===== src/rtl/alu_pkg.sv =====
// rtl/alu_pkg.sv - shared opcode, flag index and buffer state definitions for the ALU result stage
package alu_pkg;

  localparam int ALU_WIDTH = 64;
  localparam int ALU_FLAG_W = 4;

  // Bit positions inside the {N,Z,C,V} flag vector
  localparam int FLAG_N = 3;
  localparam int FLAG_Z = 2;
  localparam int FLAG_C = 1;
  localparam int FLAG_V = 0;

  typedef enum logic [1:0] {
    OP_AND = 2'b00,
    OP_OR  = 2'b01,
    OP_XOR = 2'b10,
    OP_ADD = 2'b11
  } alu_op_e;

  // Occupancy of the 2-entry skid buffer; the encoding equals the entry count
  typedef enum logic [1:0] {
    BUF_EMPTY = 2'd0,
    BUF_ONE   = 2'd1,
    BUF_TWO   = 2'd2
  } buf_state_e;

endpackage


===== src/rtl/alu_skid_buf.sv =====
// rtl/alu_skid_buf.sv - generic 2-entry valid/ready skid buffer, head entry drives the output
module alu_skid_buf
  import alu_pkg::*;
#(
  parameter int PW = 68
) (
  input  logic          clk,
  input  logic          rst_n,
  input  logic          in_valid,
  output logic          in_ready,
  input  logic [PW-1:0] in_data,
  output logic          out_valid,
  input  logic          out_ready,
  output logic [PW-1:0] out_data
);

  buf_state_e    state_q;
  buf_state_e    state_d;
  logic [PW-1:0] head_q;
  logic [PW-1:0] tail_q;
  logic          accept;
  logic          emit;
  logic          load_head;
  logic          load_tail;
  logic          shift;

  // in_ready depends only on the registered state, so out_ready never reaches it combinationally
  assign in_ready  = (state_q != BUF_TWO);
  assign out_valid = (state_q != BUF_EMPTY);
  assign out_data  = head_q;
  assign accept    = in_valid && in_ready;
  assign emit      = out_valid && out_ready;

  // State register
  always_ff @(posedge clk or negedge rst_n) begin
    if (!rst_n) begin
      state_q <= BUF_EMPTY;
    end else begin
      state_q <= state_d;
    end
  end

  // Next-state and slot write controls; head is the oldest entry, tail the second
  always_comb begin
    state_d   = state_q;
    load_head = 1'b0;
    load_tail = 1'b0;
    shift     = 1'b0;
    case (state_q)
      BUF_EMPTY: begin
        if (accept) begin
          state_d   = BUF_ONE;
          load_head = 1'b1;
        end
      end
      BUF_ONE: begin
        if (accept && emit) begin
          load_head = 1'b1;
        end else if (accept) begin
          state_d   = BUF_TWO;
          load_tail = 1'b1;
        end else if (emit) begin
          state_d = BUF_EMPTY;
        end
      end
      BUF_TWO: begin
        if (emit) begin
          state_d = BUF_ONE;
          shift   = 1'b1;
        end
      end
      default: begin
        state_d = BUF_EMPTY;
      end
    endcase
  end

  // Entry storage; head only changes on an accept into an empty/draining slot or a shift, so it is stable under stall
  always_ff @(posedge clk or negedge rst_n) begin
    if (!rst_n) begin
      head_q <= '0;
      tail_q <= '0;
    end else begin
      if (load_head) begin
        head_q <= in_data;
      end else if (shift) begin
        head_q <= tail_q;
      end
      if (load_tail) begin
        tail_q <= in_data;
      end
    end
  end

endmodule


===== src/rtl/alu_result_stage.sv =====
// rtl/alu_result_stage.sv - ALU result select, NZCV flags, skid buffer and sticky overflow; option ALU_RESULT_PARITY_EN
module alu_result_stage
  import alu_pkg::*;
#(
  parameter int WIDTH  = ALU_WIDTH,
  parameter int FLAG_W = ALU_FLAG_W
) (
  input  logic             clk,
  input  logic             rst_n,
  input  logic             in_valid,
  output logic             in_ready,
  input  logic [1:0]       in_op,
  input  logic [WIDTH-1:0] and_y,
  input  logic [WIDTH-1:0] or_y,
  input  logic [WIDTH-1:0] xor_y,
  input  logic [WIDTH-1:0] sum_y,
  input  logic             sum_cout,
  input  logic             sum_ovf,
  output logic             out_valid,
  input  logic             out_ready,
  output logic [WIDTH-1:0] out_result,
  output logic [FLAG_W-1:0] out_flags,
`ifdef ALU_RESULT_PARITY_EN
  output logic             out_parity,
`endif
  output logic             sticky_ovf,
  input  logic             ovf_clr
);

`ifdef ALU_RESULT_PARITY_EN
  localparam int PW = WIDTH + FLAG_W + 1;
`else
  localparam int PW = WIDTH + FLAG_W;
`endif

  alu_op_e          op;
  logic [WIDTH-1:0] res;
  logic [FLAG_W-1:0] flg;
  logic [PW-1:0]    buf_in;
  logic [PW-1:0]    buf_out;
  logic             accept;

  assign op     = alu_op_e'(in_op);
  assign accept = in_valid && in_ready;

  // Result select by opcode
  always_comb begin
    res = and_y;
    case (op)
      OP_AND:  res = and_y;
      OP_OR:   res = or_y;
      OP_XOR:  res = xor_y;
      OP_ADD:  res = sum_y;
      default: res = and_y;
    endcase
  end

  // Flag derivation; carry and overflow only carry meaning for the adder
  always_comb begin
    flg         = '0;
    flg[FLAG_N] = res[WIDTH-1];
    flg[FLAG_Z] = (res == '0);
    if (op == OP_ADD) begin
      flg[FLAG_C] = sum_cout;
      flg[FLAG_V] = sum_ovf;
    end
  end

`ifdef ALU_RESULT_PARITY_EN
  assign buf_in     = {^res, flg, res};
  assign out_parity = buf_out[PW-1];
`else
  assign buf_in = {flg, res};
`endif
  assign out_result = buf_out[WIDTH-1:0];
  assign out_flags  = buf_out[WIDTH+FLAG_W-1:WIDTH];

  alu_skid_buf #(
    .PW(PW)
  ) u_buf (
    .clk       (clk),
    .rst_n     (rst_n),
    .in_valid  (in_valid),
    .in_ready  (in_ready),
    .in_data   (buf_in),
    .out_valid (out_valid),
    .out_ready (out_ready),
    .out_data  (buf_out)
  );

  // Sticky overflow: an accepted overflowing ADD beats a same-cycle clear
  always_ff @(posedge clk or negedge rst_n) begin
    if (!rst_n) begin
      sticky_ovf <= 1'b0;
    end else if (accept && (op == OP_ADD) && sum_ovf) begin
      sticky_ovf <= 1'b1;
    end else if (ovf_clr) begin
      sticky_ovf <= 1'b0;
    end
  end

endmodule

===== config.mk =====
export PLATFORM = ihp-sg13g2
export DESIGN_NAME = alu_result_stage
export DESIGN_NICKNAME = d
export VERILOG_FILES = /design/src/rtl/alu_pkg.sv /design/src/rtl/alu_skid_buf.sv /design/src/rtl/alu_result_stage.sv
export SDC_FILE = /design/constraint.sdc
export NUM_CORES = 1
export LEC_CHECK = 0
export ABC_AREA = 1
export BUFFER_PORTS_ARGS = -buffer_cell sg13g2_buf_1
export CORE_ASPECT_RATIO = 1.1
export CORE_MARGIN = 22
export CORE_UTILIZATION = 49
export DETAILED_ROUTE_END_ITERATION = 12
export PLACE_DENSITY = 0.78
export SLEW_MARGIN = 5
export SYNTH_ARGS = -nofsm -noshare
export SYNTH_HDL_FRONTEND = slang
export SYNTH_HIERARCHICAL = 1
export SYNTH_SLANG_ARGS = --single-unit

===== constraint.sdc =====
create_clock -name clk -period 3.8 [get_ports clk]
set_clock_uncertainty 0.05 [all_clocks]
set_input_delay 0.38 -clock clk [delete_from_list [all_inputs] [get_ports clk]]
set_output_delay 0.38 -clock clk [all_outputs]
set_load 0.05 [all_outputs]

==> results of run 1 <==
## registers in the layout, summed over array words and instances, names as in the netlist
| register | count |
|---|---|
| sticky_ovf | 1 |
| u_buf/state_q | 2 |
| u_buf/out_data | 68 |
| u_buf/tail_q | 68 |
## kinds of logic after synthesis
logic type	Yosys count	share of synthesized area
flops	139	0.3433
compound gates	98	0.04483
buf+inv	245	0.1670
simple gates	881	0.4448
## worst min-delay path by stage
stage | from | to | slack [ps] | depth (start not counted)
final | ovf_clr | sticky_ovf | 120 | 2
after global routing | ovf_clr | sticky_ovf | 100 | 2
after CTS | ovf_clr | sticky_ovf | 90 | 2
after detailed placement | u_buf/tail_q[46] | u_buf/tail_q[46] | 230 | 2
after global placement | u_buf/tail_q[40] | u_buf/tail_q[40] | 230 | 2
after floorplan | u_buf/tail_q[46] | u_buf/tail_q[46] | 210 | 2
## critical path: cells and delay by family
kind          cells  cell delay, ps
buf+inv           5            1040
simple gates     13             940
## layout by cell type, fill, tap and decap left out
cell	Yosys	layout
sg13g2_inv_4	3	3
sg13g2_a21oi_1	20	20
sg13g2_buf_1	1	463
sg13g2_nor2b_2	108	108
sg13g2_inv_1	163	174
sg13g2_buf_16	29	16
sg13g2_nor2_1	39	39
sg13g2_nor2b_1	10	10
sg13g2_nand2_1	171	171
sg13g2_inv_16	2	2
sg13g2_dfrbpq_1	139	139
sg13g2_o21ai_1	78	78
sg13g2_buf_8	37	33
sg13g2_nand2_2	292	292
sg13g2_nor2_2	159	159
sg13g2_buf_2	3	2
sg13g2_nand3_1	102	102
## final cells by class
cell class / count / share of cell area
Multi-Input combinational cell: 979 / 0.4325
Sequential cell: 139 / 0.3033
Clock inverter: 11 / 0.002667
Clock buffer: 49 / 0.06700
Timing Repair Buffer: 465 / 0.1505
Inverter: 168 / 0.04404
## per-layer routing
metal	part of all wire	track usage	routed length, um
Metal5	0.00029	0	14
Metal2	0.53	0.2707	25400
Metal4	0.035	0.001883	1650
Metal3	0.43	0.1621	20700
## power by group through the flow
| stage | registers, mW | logic [mW] | clock network [mW] |
|---|---|---|---|
| 3_3_place_gp | 2.69 | 1.38 | 0 |
| 5_1_grt | 2.72 | 1.53 | 1.90 |
| 2_1_floorplan | 2.98 | 0.843 | 0 |
| 6_report | 2.69 | 1.41 | 1.80 |
| 4_1_cts | 2.69 | 1.42 | 1.82 |
| 3_5_place_dp | 2.71 | 1.41 | 0 |
## stage by stage
stage / worst slack, ps / cells / hold WS [ps]
after CTS: 1635 / 1811 / 90.41
after detailed placement: 1252 / 1751 / 231.2
final: 1628 / 1811 / 124.5
after global placement: 1308 / 1751 / 226.7
after floorplan: 2324 / 1363 / 214.7
after global routing: 1464 / 1811 / 102.3
==> results, run 1 <==
- The run finished, with violations left.
- The final reports fail on max-fanout violations.
- On the worst path, the slowest cell contributes a delay of 310 ps.
- The synthesis-to-layout area growth is 13.20%.
- The tool flagged a number of max-cap violations equal to 0.
- The end point of the critical path is u_buf/out_data[66].
- The die extent in x is 235.8 um.
- The slew at the pin closest to its max-slew limit is 517.3 ps.
- In this run the critical register-to-register path is launched from u_buf/state_q[0].
- The data required time of the critical path is 4000 ps.
- The number of setup buffers added after CTS is 0.
- Dividing the detail-routed wire length by the instance count gives 26.38 um.
- The average size of a mapped cell is 14.55 um2.
- The sequential fraction of the synthesis area is 0.3433.
- The number of detailed-route iterations in the first pass is 5.
- The share of the core filled with cells in the final layout is 0.5639.
- In the routed design, unresolved DRC markers number 0.
- The cell that appears most often on the critical path is sg13g2_nor2_2.
- The share of total power dissipated in sequential elements is 0.456.
- The TritonCTS clock tree is done.
- The antenna diode count is 0.
- The area share of the leading cell type in the synthesized netlist is 0.3433.
- The number of global-route vias before repair is 10,156.
- The placed standard-cell area is 0.02089 mm2.
- The capturing point of the worst reg2reg path is u_buf/out_data[52].
- Summed over all failing endpoints, the final setup total negative slack is 0 ps.
- The average vias per placed instance is 5.331.
- After routing the design area is 0.02245 mm2.
- The net switching power is 1.563 mW.
- In this run the tightest slew margin relative to its limit is 0.7937.
- The number of slew-limit violations in the final report was 0.
- The total power of the final layout is 5.900 mW.
- The time the final worst path needs with I/O delays and setup is 2172 ps.
- The layout has 2,262 filler cells.
- The area enclosed by the die boundary is 0.06014 mm2.
- The leakage power figure is 1238 nW.
- The total clock sinks is 139.
- The total setup violations reported at the end of the flow is 0.
- The routed layout has 9,654 vias.
- The combined area of the multi-input logic cells is 0.009711 mm2.
- The number of max-fanout violations in the final report is 1.
- STA classifies the critical path startpoint as a primary input.
- The total number of yosys warnings is 4.
- Buffers placed on the I/O ports in this run total 335.
- The detailed router's first-iteration violation count is 470.
- The region available for standard cell placement spans 0.03982 mm2.
- At the end of routability-driven placement, the weighted congestion stood at 0.6347.
- The most common cell in the synthesized netlist is sg13g2_nand2_2.
- The synthesized netlist occupies a cell area of 0.01983 mm2.
- The initial core utilization is 0.4981.
- The post-layout net count is 2,067.
- Of all nets on the critical path, the largest fanout is 8.
- The number of H-tree levels is 5.
- Summed over all nets, the half-perimeter wirelength after detailed placement is 40,300 um.
- The power per standard cell area is 262.8 mW/mm2.
- Global routing finished with a remaining overflow of 0.
- The number of gates given a new drive strength after cts is 0.
- In the finished design, the share of the clock period the worst path needs comes to 0.5715.
- IR analysis of the VDD net gives a maximum drop of 11.18 mV.
- The path category of the worst min-delay check is in -> reg.
- Buffers inserted to repair hold after CTS numbered 0.
- The master cell of the clock root buffer is sg13g2_buf_8.
- The category of the worst setup path capture point is a flip-flop.
- The share of power burned in the clock network is 0.305.
- The number of nets handed over by synthesis was 1,628.
- The global-route wire length before repair is 72,300 um.
- Once detail routing completed, the nets flagged for antenna violations numbered 0.
- The share of total power dissipated in combinational logic is 0.238.
- The CTS buffer count is 49.
- The I/O pin count is 336.
- The worst-skew pair later-pin latency is 370 ps.
- In this run, synthesis produced a sequential element count of 139.
- The overall track demand over capacity in global routing is 0.1059.
- The clock edge transition at the registers on the reported setup and hold paths is 30 ps.
- Of the total power, the share spent switching nets is 0.2649.
- In the synthesized netlist, the cells that appear most often are sg13g2_nand2_2, sg13g2_nand2_1, sg13g2_inv_1.
- The synthesized design spends more area on one cell type than any other, namely sg13g2_dfrbpq_1.
- Summing all flip-flop and latch instances after layout gives 0.006809 mm2.
- Row generation in the floorplan step produced 55 rows.
- The initial antenna violation count is 0.
- Entering global routing, the biggest net connects 17 pins.
- Counting every instance in the synthesized netlist gives 1,363.
- The class of the most critical setup path is in -> reg.
- The number of hold violations in the final report is 0.
- Ranked by total cell area, the synthesized netlist is headed by sg13g2_dfrbpq_1, sg13g2_nand2_2, sg13g2_nor2_2.
- Timing would allow up to 460.5 MHz.
- Data arrives at the worst endpoint at 2370 ps.
- The clock tree buffer depth is 3.
- Cell internal power was estimated by the tool at 4.336 mW.
- The number of different library cells in the post-synthesis netlist is 18.
- The flow inserted 0 tap cells.
- The launching instance or port of the critical path is in_op[0].
- Setup repair after global routing left no endpoint under its margin.
- The setup slack of the most critical reg-to-reg path is 2040 ps.
- Measured in cells, the most critical reg-to-reg path has a length of 10.
- The largest individual stage delay along the critical path comes from the cell sg13g2_buf_1.
- For this block, the routed nets add up to 47,770 um of wire.
- The ratio of cells with drive above 1 in the final layout is 0.3396.
- The commonest register cell after synthesis is sg13g2_dfrbpq_1.
- Traced cell by cell, the critical path runs through buf_1, buf_1, nor2_2, buf_1, buf_1, buf_1, nand2_1, nand2_2, nor2_2, nand2_2, nor2_2, nand2_2, nor2_2, nand2_2, nor2_2, nor2b_2, nor2_2, nand2_2.
- The die span in y is 255.0 um.
(Power assumes the default switching activity.)
==> run 2, diff against run 1 <==
--- a/config.mk
+++ b/config.mk
@@ -5,13 +5,13 @@
 export SDC_FILE = /design/constraint.sdc
 export NUM_CORES = 1
 export LEC_CHECK = 0
-export ABC_AREA = 1
+export ABC_AREA = 0
 export BUFFER_PORTS_ARGS = -buffer_cell sg13g2_buf_1
 export CORE_ASPECT_RATIO = 1.1
 export CORE_MARGIN = 22
 export CORE_UTILIZATION = 49
 export DETAILED_ROUTE_END_ITERATION = 12
-export PLACE_DENSITY = 0.78
+export PLACE_DENSITY = 0.83
 export SLEW_MARGIN = 5
 export SYNTH_ARGS = -nofsm -noshare
 export SYNTH_HDL_FRONTEND = slang
==> constraint.sdc (replaced) <==
create_clock -name clk -period 2.2 [get_ports clk]
set_clock_uncertainty 0.05 [all_clocks]
set_input_delay 0.22 -clock clk [delete_from_list [all_inputs] [get_ports clk]]
set_output_delay 0.22 -clock clk [all_outputs]
set_load 0.05 [all_outputs]
==> results, run 2 <==
- Run status: finished with violations (unchanged).
- Violations in the final reports: max-fanout violations (unchanged).
- The number of hold violations in the final report is 0 (unchanged).
- The placeable core region is 0.02874 mm2 (was 0.03982 mm2).
- The wire length reported by the detailed router came to 35,850 um (was 47,770 um).
- The largest net degree at the start of global routing is 17 (unchanged).
- The maximum vdd drop was 4.145 mV (was 11.18 mV).
- The detailed router's first-iteration violation count is 249 (was 470).
- The ratio of cells with drive above 1 in the final layout is 0.08146 (was 0.3396).
- The weighted congestion reported at the end of routability-driven placement is 0.6185 (was 0.6347).
- Most area-consuming cells after synthesis: sg13g2_dfrbpq_1, sg13g2_mux2_1, sg13g2_mux4_1 (was sg13g2_dfrbpq_1, sg13g2_nand2_2, sg13g2_nor2_2).
- The total setup violations reported at the end of the flow is 0 (unchanged).
- The number of detailed-route iterations in the first pass is 5 (unchanged).
- The post-route setup TNS is 0 ps (unchanged).
- The Metal2 wire length is 19,930 um (was 25,400 um).
- The initial core utilization is 0.4932 (was 0.4981).
- RSZ-0062 raised after global routing: no (unchanged).
- The total standard cell area after synthesis was 0.01417 mm2 (was 0.01983 mm2).
- The clock tree buffer depth is 3 (unchanged).
- The TritonCTS clock tree is done (unchanged).
- The leftover overflow at the end of global routing is 0 (unchanged).
- The average size of a mapped cell was 29.10 um2 (was 14.55 um2).
- The number of H-tree levels is 5 (unchanged).
- The number of setup buffers added after CTS came to 0 (unchanged).
- The class of the most critical setup path is in -> reg (unchanged).
- The commonest register cell after synthesis was sg13g2_dfrbpq_1 (unchanged).
- The half-perimeter wire length after detailed placement came to 30,050 um (was 40,300 um).
- The data required time of the critical path came to 2390 ps (was 4000 ps).
- The row count was 47 (was 55).
- The worst-skew pair later-pin latency came to 360 ps (was 370 ps).
- The reg-to-reg critical path startpoint is u_buf/state_q[0] (unchanged).
- The total number of vias was 5,806 (was 9,654).
- The total clock sinks is 139 (unchanged).
- The global-route wire length before repair is 51,560 um (was 72,300 um).
- The number of storage elements in the synthesis netlist came to 139 (unchanged).
- The die extent in x is 206.2 um (was 235.8 um).
- The I/O pin count came to 336 (unchanged).
- The post-synthesis instance total is 487 (was 1,363).
- The CTS buffer count is 49 (unchanged).
- The leakage power figure was 809.8 nW (was 1238 nW).
- The antenna diode count was 0 (unchanged).
- The leading area contributor after synthesis is sg13g2_dfrbpq_1 (unchanged).
- The Metal3 wire length came to 15,250 um (was 20,700 um).
- The setup slack of the most critical reg-to-reg path is 800 ps (was 2040 ps).
- The number of different library cells in the post-synthesis netlist is 25 (was 18).
- The path category of the worst min-delay check is in -> reg (unchanged).
- The number of fillers in the final layout is 1,348 (was 2,262).
- The number of routed nets with antenna violations is 0 (unchanged).
- The sequential standard cell area is 0.006809 mm2 (unchanged).
- The library cell with the highest instance count after synthesis is sg13g2_mux2_1 (was sg13g2_nand2_2).
- The die span in y is 222.4 um (was 255.0 um).
- The category of the worst setup path capture point is a flip-flop (unchanged).
- The destination of the worst hold path is u_buf/state_q[1] (was sticky_ovf).
- The remaining routing DRC violations was 0 (unchanged).
- The element type at the critical path start is a primary input (unchanged).
- The number of buffers inserted by port buffering is 335 (unchanged).
- The path depth of the worst reg2reg path is 5 (was 10).
- The data arrival time of the critical path came to 1850 ps (was 2370 ps).
- The initial antenna violation count was 0 (unchanged).
- The Metal4 wire length was 669 um (was 1650 um).
- Most numerous cell types in the synthesized netlist: sg13g2_mux2_1, sg13g2_dfrbpq_1, sg13g2_mux4_1 (was sg13g2_nand2_2, sg13g2_nand2_1, sg13g2_inv_1).
- The number of tapcells is 0 (unchanged).
- The count of max-cap constraint violations is 0 (unchanged).
- The combined area of the multi-input logic cells came to 0.006572 mm2 (was 0.009711 mm2).
- The time the final worst path needs with I/O delays and setup is 1659 ps.
- The period utilization is 0.7540.
- Timing would allow up to 602.8 MHz.
- The synthesis-to-layout area growth is 28.16% (was 13.20%).
- The area enclosed by the die boundary was 0.04585 mm2 (was 0.06014 mm2).
- The total number of yosys warnings is 4 (unchanged).
- The sequential fraction of the synthesis area was 0.4804 (was 0.3433).
- The biggest fanout along the worst timing path is 7 (was 8).
- The number of gates given a new drive strength after cts came to 0 (unchanged).
- The non-filler instance count after layout is 933 (was 1,811).
- The slew at the pin closest to its max-slew limit came to 315.4 ps (was 517.3 ps).
- The worst min-delay path startpoint is out_ready (was ovf_clr).
- Highest-count cells in the layout ignoring fill and taps: sg13g2_buf_1, sg13g2_mux2_1, sg13g2_dfrbpq_1 (was sg13g2_buf_1, sg13g2_nand2_2, sg13g2_inv_1).
- The master cell of the clock root buffer was sg13g2_buf_8 (unchanged).
- The relative slew slack came to 0.8742 (was 0.7937).
- The number of max-fanout violations in the final report came to 1 (unchanged).
- The number of global-route vias before repair came to 6,557 (was 10,156).
- The capturing point of the worst reg2reg path is u_buf/tail_q[15] (was u_buf/out_data[52]).
- The most common library cell in the layout ignoring fill and taps is sg13g2_buf_1 (unchanged).
- The clock edge transition at the registers on the reported setup and hold paths is 30 ps (about the same).
- The post-layout net count is 1,189 (was 2,067).
- The net count of the mapped netlist is 752 (was 1,628).
- The area share of the leading cell type in the synthesized netlist is 0.4804 (was 0.3433).
- The instance count after placement with tap cells included is 872 (was 1,751).
- The overall track demand over capacity in global routing was 0.1020 (was 0.1059).
- The average wire per standard cell is 38.43 um (was 26.38 um).
- The power per standard cell area is 585.2 mW/mm2 (was 262.8 mW/mm2).
- The number of slew-limit violations in the final report is 0 (unchanged).
- The number of cells traversed by the worst hold path was 3 (was 2).
- The average vias per placed instance is 6.223 (was 5.331).
run 2: cell types whose count changed after synthesis, moves of 19 or more:
cell,delta
sg13g2_inv_1,-162
sg13g2_a21oi_1,-19
sg13g2_nand2_1,-169
sg13g2_nor2_1,-38
sg13g2_nor2_2,-158
sg13g2_buf_8,-25
sg13g2_buf_16,-24
sg13g2_nand2_2,-292
sg13g2_mux2_1,+204
sg13g2_mux4_1,+64
sg13g2_o21ai_1,-77
sg13g2_nand3_1,-102
sg13g2_nor2b_2,-108
run 2: repair_timing:
item | in CTS | in global routing
endpoints found under the hold margin | 1 | 0
setup endpoints to repair | 0 | 0
hold buffers | 1 | 0
run 2: how the worst max path moves through the flow:
stage	end	cells past startpoint	startpoint
after global routing	u_buf/out_data[66]	8	in_op[0]
after detailed placement	u_buf/out_data[66]	8	in_op[0]
after CTS	u_buf/out_data[66]	8	in_op[0]
after global placement	u_buf/out_data[66]	8	in_op[0]
after floorplan	u_buf/out_data[66]	8	in_op[0]
final	u_buf/tail_q[66]	8	in_op[0]
run 2: kinds of logic (layout without fill, tap and decap cells):
| kind of cell | count (synthesis) | in the layout | share of synthesized area |
|---|---|---|---|
| flops | 139 | 139 | 0.4804 |
| simple gates | 36 | 36 | 0.02739 |
| mux | 268 | 268 | 0.4332 |
| buf+inv | 40 | 486 | 0.05594 |
| compound gates | 4 | 4 | 0.003072 |
run 2: layout make-up:
class	instances	area share
clock inverters	11	0.003296
clock buffers	49	0.08280
inverters	1	0.0002996
flip-flops and latches	139	0.3748
repair buffers	425	0.1770
multi-input cells	308	0.3618
run 2: report_power, final:
group,total (mW),internal [mW],switching [mW]
logic,2.49,1.12,1.37
clock network,3.09,2.17,0.920
registers,5.05,4.72,0.329
run 2: worst max-delay path: stages:
cell            delay (ps)
sg13g2_buf_1            80
sg13g2_buf_1           140
sg13g2_buf_2           210
sg13g2_mux4_1          300
sg13g2_nor4_1          290
sg13g2_nand4_1         280
sg13g2_nor4_2          200
sg13g2_mux2_1          130
run 2: metal layers:
metal / vias up / share of wire / track usage
Metal4: 0 / 0.019 / 0
Metal1: 2987 / - / -
Metal2: 2722 / 0.56 / 0.2631
Metal5: - / 0 / 0
Metal3: 97 / 0.43 / 0.1571
run 2: per-stage QoR:
stage / hold slack (ps) / setup slack, ps / total power, mW / utilization / instance area, um2
after floorplan: 248.6 / 786.3 / 6.878 / - / 14170
after global placement: 257.7 / 224.5 / 7.522 / 0.5771 / 16590
after detailed placement: 259.1 / 197.4 / 7.577 / 0.5771 / 16590
after CTS: 76.73 / 566.3 / 10.69 / 0.6321 / 18170
after global routing: 74.69 / 466.9 / 11.02 / 0.6321 / 18170
final: 103.7 / 541.1 / 10.63 / 0.6321 / 18170
==> run 3, diff against run 2 <==
--- a/config.mk
+++ b/config.mk
@@ -9,9 +9,9 @@
 export BUFFER_PORTS_ARGS = -buffer_cell sg13g2_buf_1
 export CORE_ASPECT_RATIO = 1.1
 export CORE_MARGIN = 22
-export CORE_UTILIZATION = 49
+export CORE_UTILIZATION = 46
 export DETAILED_ROUTE_END_ITERATION = 12
-export PLACE_DENSITY = 0.83
+export PLACE_DENSITY = 0.82
 export SLEW_MARGIN = 5
 export SYNTH_ARGS = -nofsm -noshare
 export SYNTH_HDL_FRONTEND = slang
==> constraint.sdc (replaced) <==
create_clock -name clk -period 1.48 [get_ports clk]
set_clock_uncertainty 0.05 [all_clocks]
set_input_delay 0.148 -clock clk [delete_from_list [all_inputs] [get_ports clk]]
set_output_delay 0.148 -clock clk [all_outputs]
set_load 0.05 [all_outputs]
==> results, run 3 (synthesized netlist as in run 2, its figures left out) <==
- The biggest cell delay along the critical path is 260 ps (was 300 ps).
- The data arrival time of the critical path was 1530 ps (was 1850 ps).
- The number of detailed-route iterations in the first pass is 4 (was 5).
- The total clock sinks is 139 (unchanged).
- The detailed router's first-iteration violation count is 304 (was 249).
- Worst path cell trace: buf_1, buf_8, buf_2, mux4_1, nor4_1, buf_2, nand4_1, nor4_2, mux2_1 (was buf_1, buf_1, buf_2, mux4_1, nor4_1, nand4_1, nor4_2, mux2_1).
- Timing would allow up to 747.2 MHz.
- The total setup violations reported at the end of the flow was 0 (unchanged).
- The remaining routing DRC violations came to 0 (unchanged).
- The relative slew slack is 0.8905 (was 0.8742).
- The row count is 48 (was 47).
- The weighted congestion reported at the end of routability-driven placement came to 0.6269 (was 0.6185).
- The number of slew-limit violations in the final report is 0 (unchanged).
- Highest-count cells in the layout ignoring fill and taps: sg13g2_buf_1, sg13g2_mux2_1, sg13g2_dfrbpq_1 (unchanged).
- The number of setup buffers added after CTS is 0 (unchanged).
- The die extent in x is 211.4 um (was 206.2 um).
- The dominant cell type by count on the critical path is sg13g2_buf_2 (was sg13g2_buf_1).
- The worst-skew pair later-pin latency came to 360 ps (about the same).
- The maximum vdd drop is 7.028 mV (was 4.145 mV).
- The instance count after placement with tap cells included came to 949 (was 872).
- The half-perimeter wire length after detailed placement is 30,540 um (was 30,050 um).
- The post-layout worst setup margin was 141.8 ps (was 541.1 ps).
- The total number of vias is 6,023 (was 5,806).
- The Metal4 wire length is 931 um (was 669 um).
- The global-route wire length before repair is 53,010 um (was 51,560 um).
- The largest net degree at the start of global routing came to 17 (unchanged).
- The clock edge transition at the registers on the reported setup and hold paths was 30 ps (about the same).
- Run status: finished with violations (unchanged).
- The path category of the worst min-delay check is in -> reg (unchanged).
- The number of buffers inserted by port buffering is 335 (unchanged).
- The placeable core region came to 0.03031 mm2 (was 0.02874 mm2).
- The sequential cell fraction of total power was 0.471 (was 0.475).
- The count of max-cap constraint violations was 0 (unchanged).
- The I/O pin count was 336 (unchanged).
- The Metal3 wire length is 14,660 um (was 15,250 um).
- The non-filler instance count after layout is 1,010 (was 933).
- The family with the most delay on the worst path is simple AND/OR/NAND/NOR gates (unchanged).
- The leakage power figure is 868.8 nW (was 809.8 nW).
- The internal portion of total power is 12.01 mW (was 8.010 mW).
- The area enclosed by the die boundary came to 0.04821 mm2 (was 0.04585 mm2).
- The leftover overflow at the end of global routing is 0 (unchanged).
- The power per standard cell area is 832.2 mW/mm2 (was 585.2 mW/mm2).
- The post-layout net count came to 1,266 (was 1,189).
- The element type at the critical path start is a primary input (unchanged).
- The ratio of cells with drive above 1 in the final layout is 0.1010 (was 0.08146).
- The number of fillers in the final layout is 1,401 (was 1,348).
- The Metal2 wire length was 20,530 um (was 19,930 um).
- Violations in the final reports: max-fanout violations (unchanged).
- The TritonCTS clock tree is done (unchanged).
- The class of the most critical setup path is in -> reg (unchanged).
- The number of H-tree levels is 5 (unchanged).
- The period utilization is 0.9042.
- The top layer used by detailed routing was Metal4 (unchanged).
- The overall track demand over capacity in global routing is 0.09956 (was 0.1020).
- The combinational fraction of design power came to 0.242 (was 0.234).
- The number of hold violations in the final report is 0 (unchanged).
- The clock tree buffer depth is 3 (unchanged).
- The standard cell with the maximum stage delay on the critical path is sg13g2_mux4_1 (unchanged).
- The share of power burned in the clock network is 0.287 (was 0.290).
- The number of tapcells is 0 (unchanged).
- The slew at the pin closest to its max-slew limit is 274.6 ps (was 315.4 ps).
- The proportion of total power due to net switching is 0.2461 (was 0.2465).
- The wire length reported by the detailed router is 36,120 um (was 35,850 um).
- The initial core utilization came to 0.4677 (was 0.4932).
- The most common library cell in the layout ignoring fill and taps is sg13g2_buf_1 (unchanged).
- The worst slack at placement is -295.4 ps (was 197.4 ps).
- The buffers plus inverters on the worst setup path is 4 (was 3).
- The number of max-fanout violations in the final report is 1 (unchanged).
- The master cell of the clock root buffer is sg13g2_buf_8 (unchanged).
- The data required time of the critical path is 1670 ps (was 2390 ps).
- The CTS buffer count is 49 (unchanged).
- The antenna diode count is 0 (unchanged).
- Counting I/O delays and the setup requirement, the final critical path takes 1338 ps.
- The synthesis-to-layout area growth is 35.10% (was 28.16%).
- The biggest fanout along the worst timing path is 6 (was 7).
- The number of global-route vias before repair came to 6,751 (was 6,557).
- The average vias per placed instance came to 5.963 (was 6.223).
- The category of the worst setup path capture point is a flip-flop (unchanged).
- The net switching power is 3.922 mW (was 2.620 mW).
- The die span in y came to 228.1 um (was 222.4 um).
- The number of routed nets with antenna violations was 0 (unchanged).
- The initial antenna violation count came to 0 (unchanged).
- The average wire per standard cell is 35.76 um (was 38.43 um).
==> run 3: worst paths after layout <==
path	start	to	slack, ps	depth (start not counted)
setup / recovery	in_op[0]	u_buf/out_data[66]	140	9
hold / removal	sum_cout	u_buf/out_data[65]	30	3
setup reg to reg	u_buf/state_q[0]	u_buf/out_data[25]	250	5
hold reg to reg	u_buf/tail_q[43]	u_buf/tail_q[43]	260	1
max in group asynchronous	rst_n	u_buf/tail_q[67]	870	4
min in group asynchronous	rst_n	u_buf/tail_q[42]	90	2
==> run 3: metrics by stage <==
stage | hold WS, ps | utilization | power, mW | TNS (ps) | area (um2)
floorplan | 195.0 | - | 10.22 | 0 | 14170
global route | 16.69 | 0.6318 | 16.54 | -0.8406 | 19150
finish | 28.37 | 0.6318 | 15.94 | 0 | 19150
detailed placement | 259.2 | 0.5790 | 11.39 | -587.4 | 17550
global placement | 257.6 | 0.5790 | 11.28 | -517.3 | 17550
CTS | 9.363 | 0.6311 | 16.02 | 0 | 19130
==> run 3: worst reg2reg max path, stage delays in order (launching register included) <==
cell and delay, ps:
sg13g2_dfrbpq_1 220, sg13g2_nand3b_1 110, sg13g2_buf_2 150, sg13g2_buf_1 240, sg13g2_mux2_1 220, sg13g2_mux2_1 120
==> run 3: repair_timing <==
action / in CTS / in global routing
gates resized for setup: 0 / 2
hold buffers: 1 / 0
hold endpoints to repair: 1 / 0
endpoints found under the setup margin: 0 / 2
==> run 3: metal layers <==
metal	vias up	global-route usage
Metal4	0	0.004194
Metal5	-	0
Metal3	117	0.1454
Metal2	2769	0.2632
Metal1	3137	-
==> run 3: layout make-up <==
cell class                      instances  area, um2  area share
Inverter                                1      5.443   0.0002843
Clock inverter                         11      59.88    0.003127
Multi-Input combinational cell        308       6594      0.3443
Timing Repair Buffer                  502       4177      0.2181
Clock buffer                           49       1504     0.07855
Sequential cell                       139       6809      0.3556
==> run 3: power groups by stage <==
stage / combinational, mW / sequential [mW] / clock [mW]
after floorplan: 1.79 / 8.43 / 0
after global placement: 3.78 / 7.50 / 0
after detailed placement: 3.85 / 7.54 / 0
after CTS: 3.88 / 7.52 / 4.62
after global routing: 4.11 / 7.63 / 4.81
final: 3.86 / 7.50 / 4.58
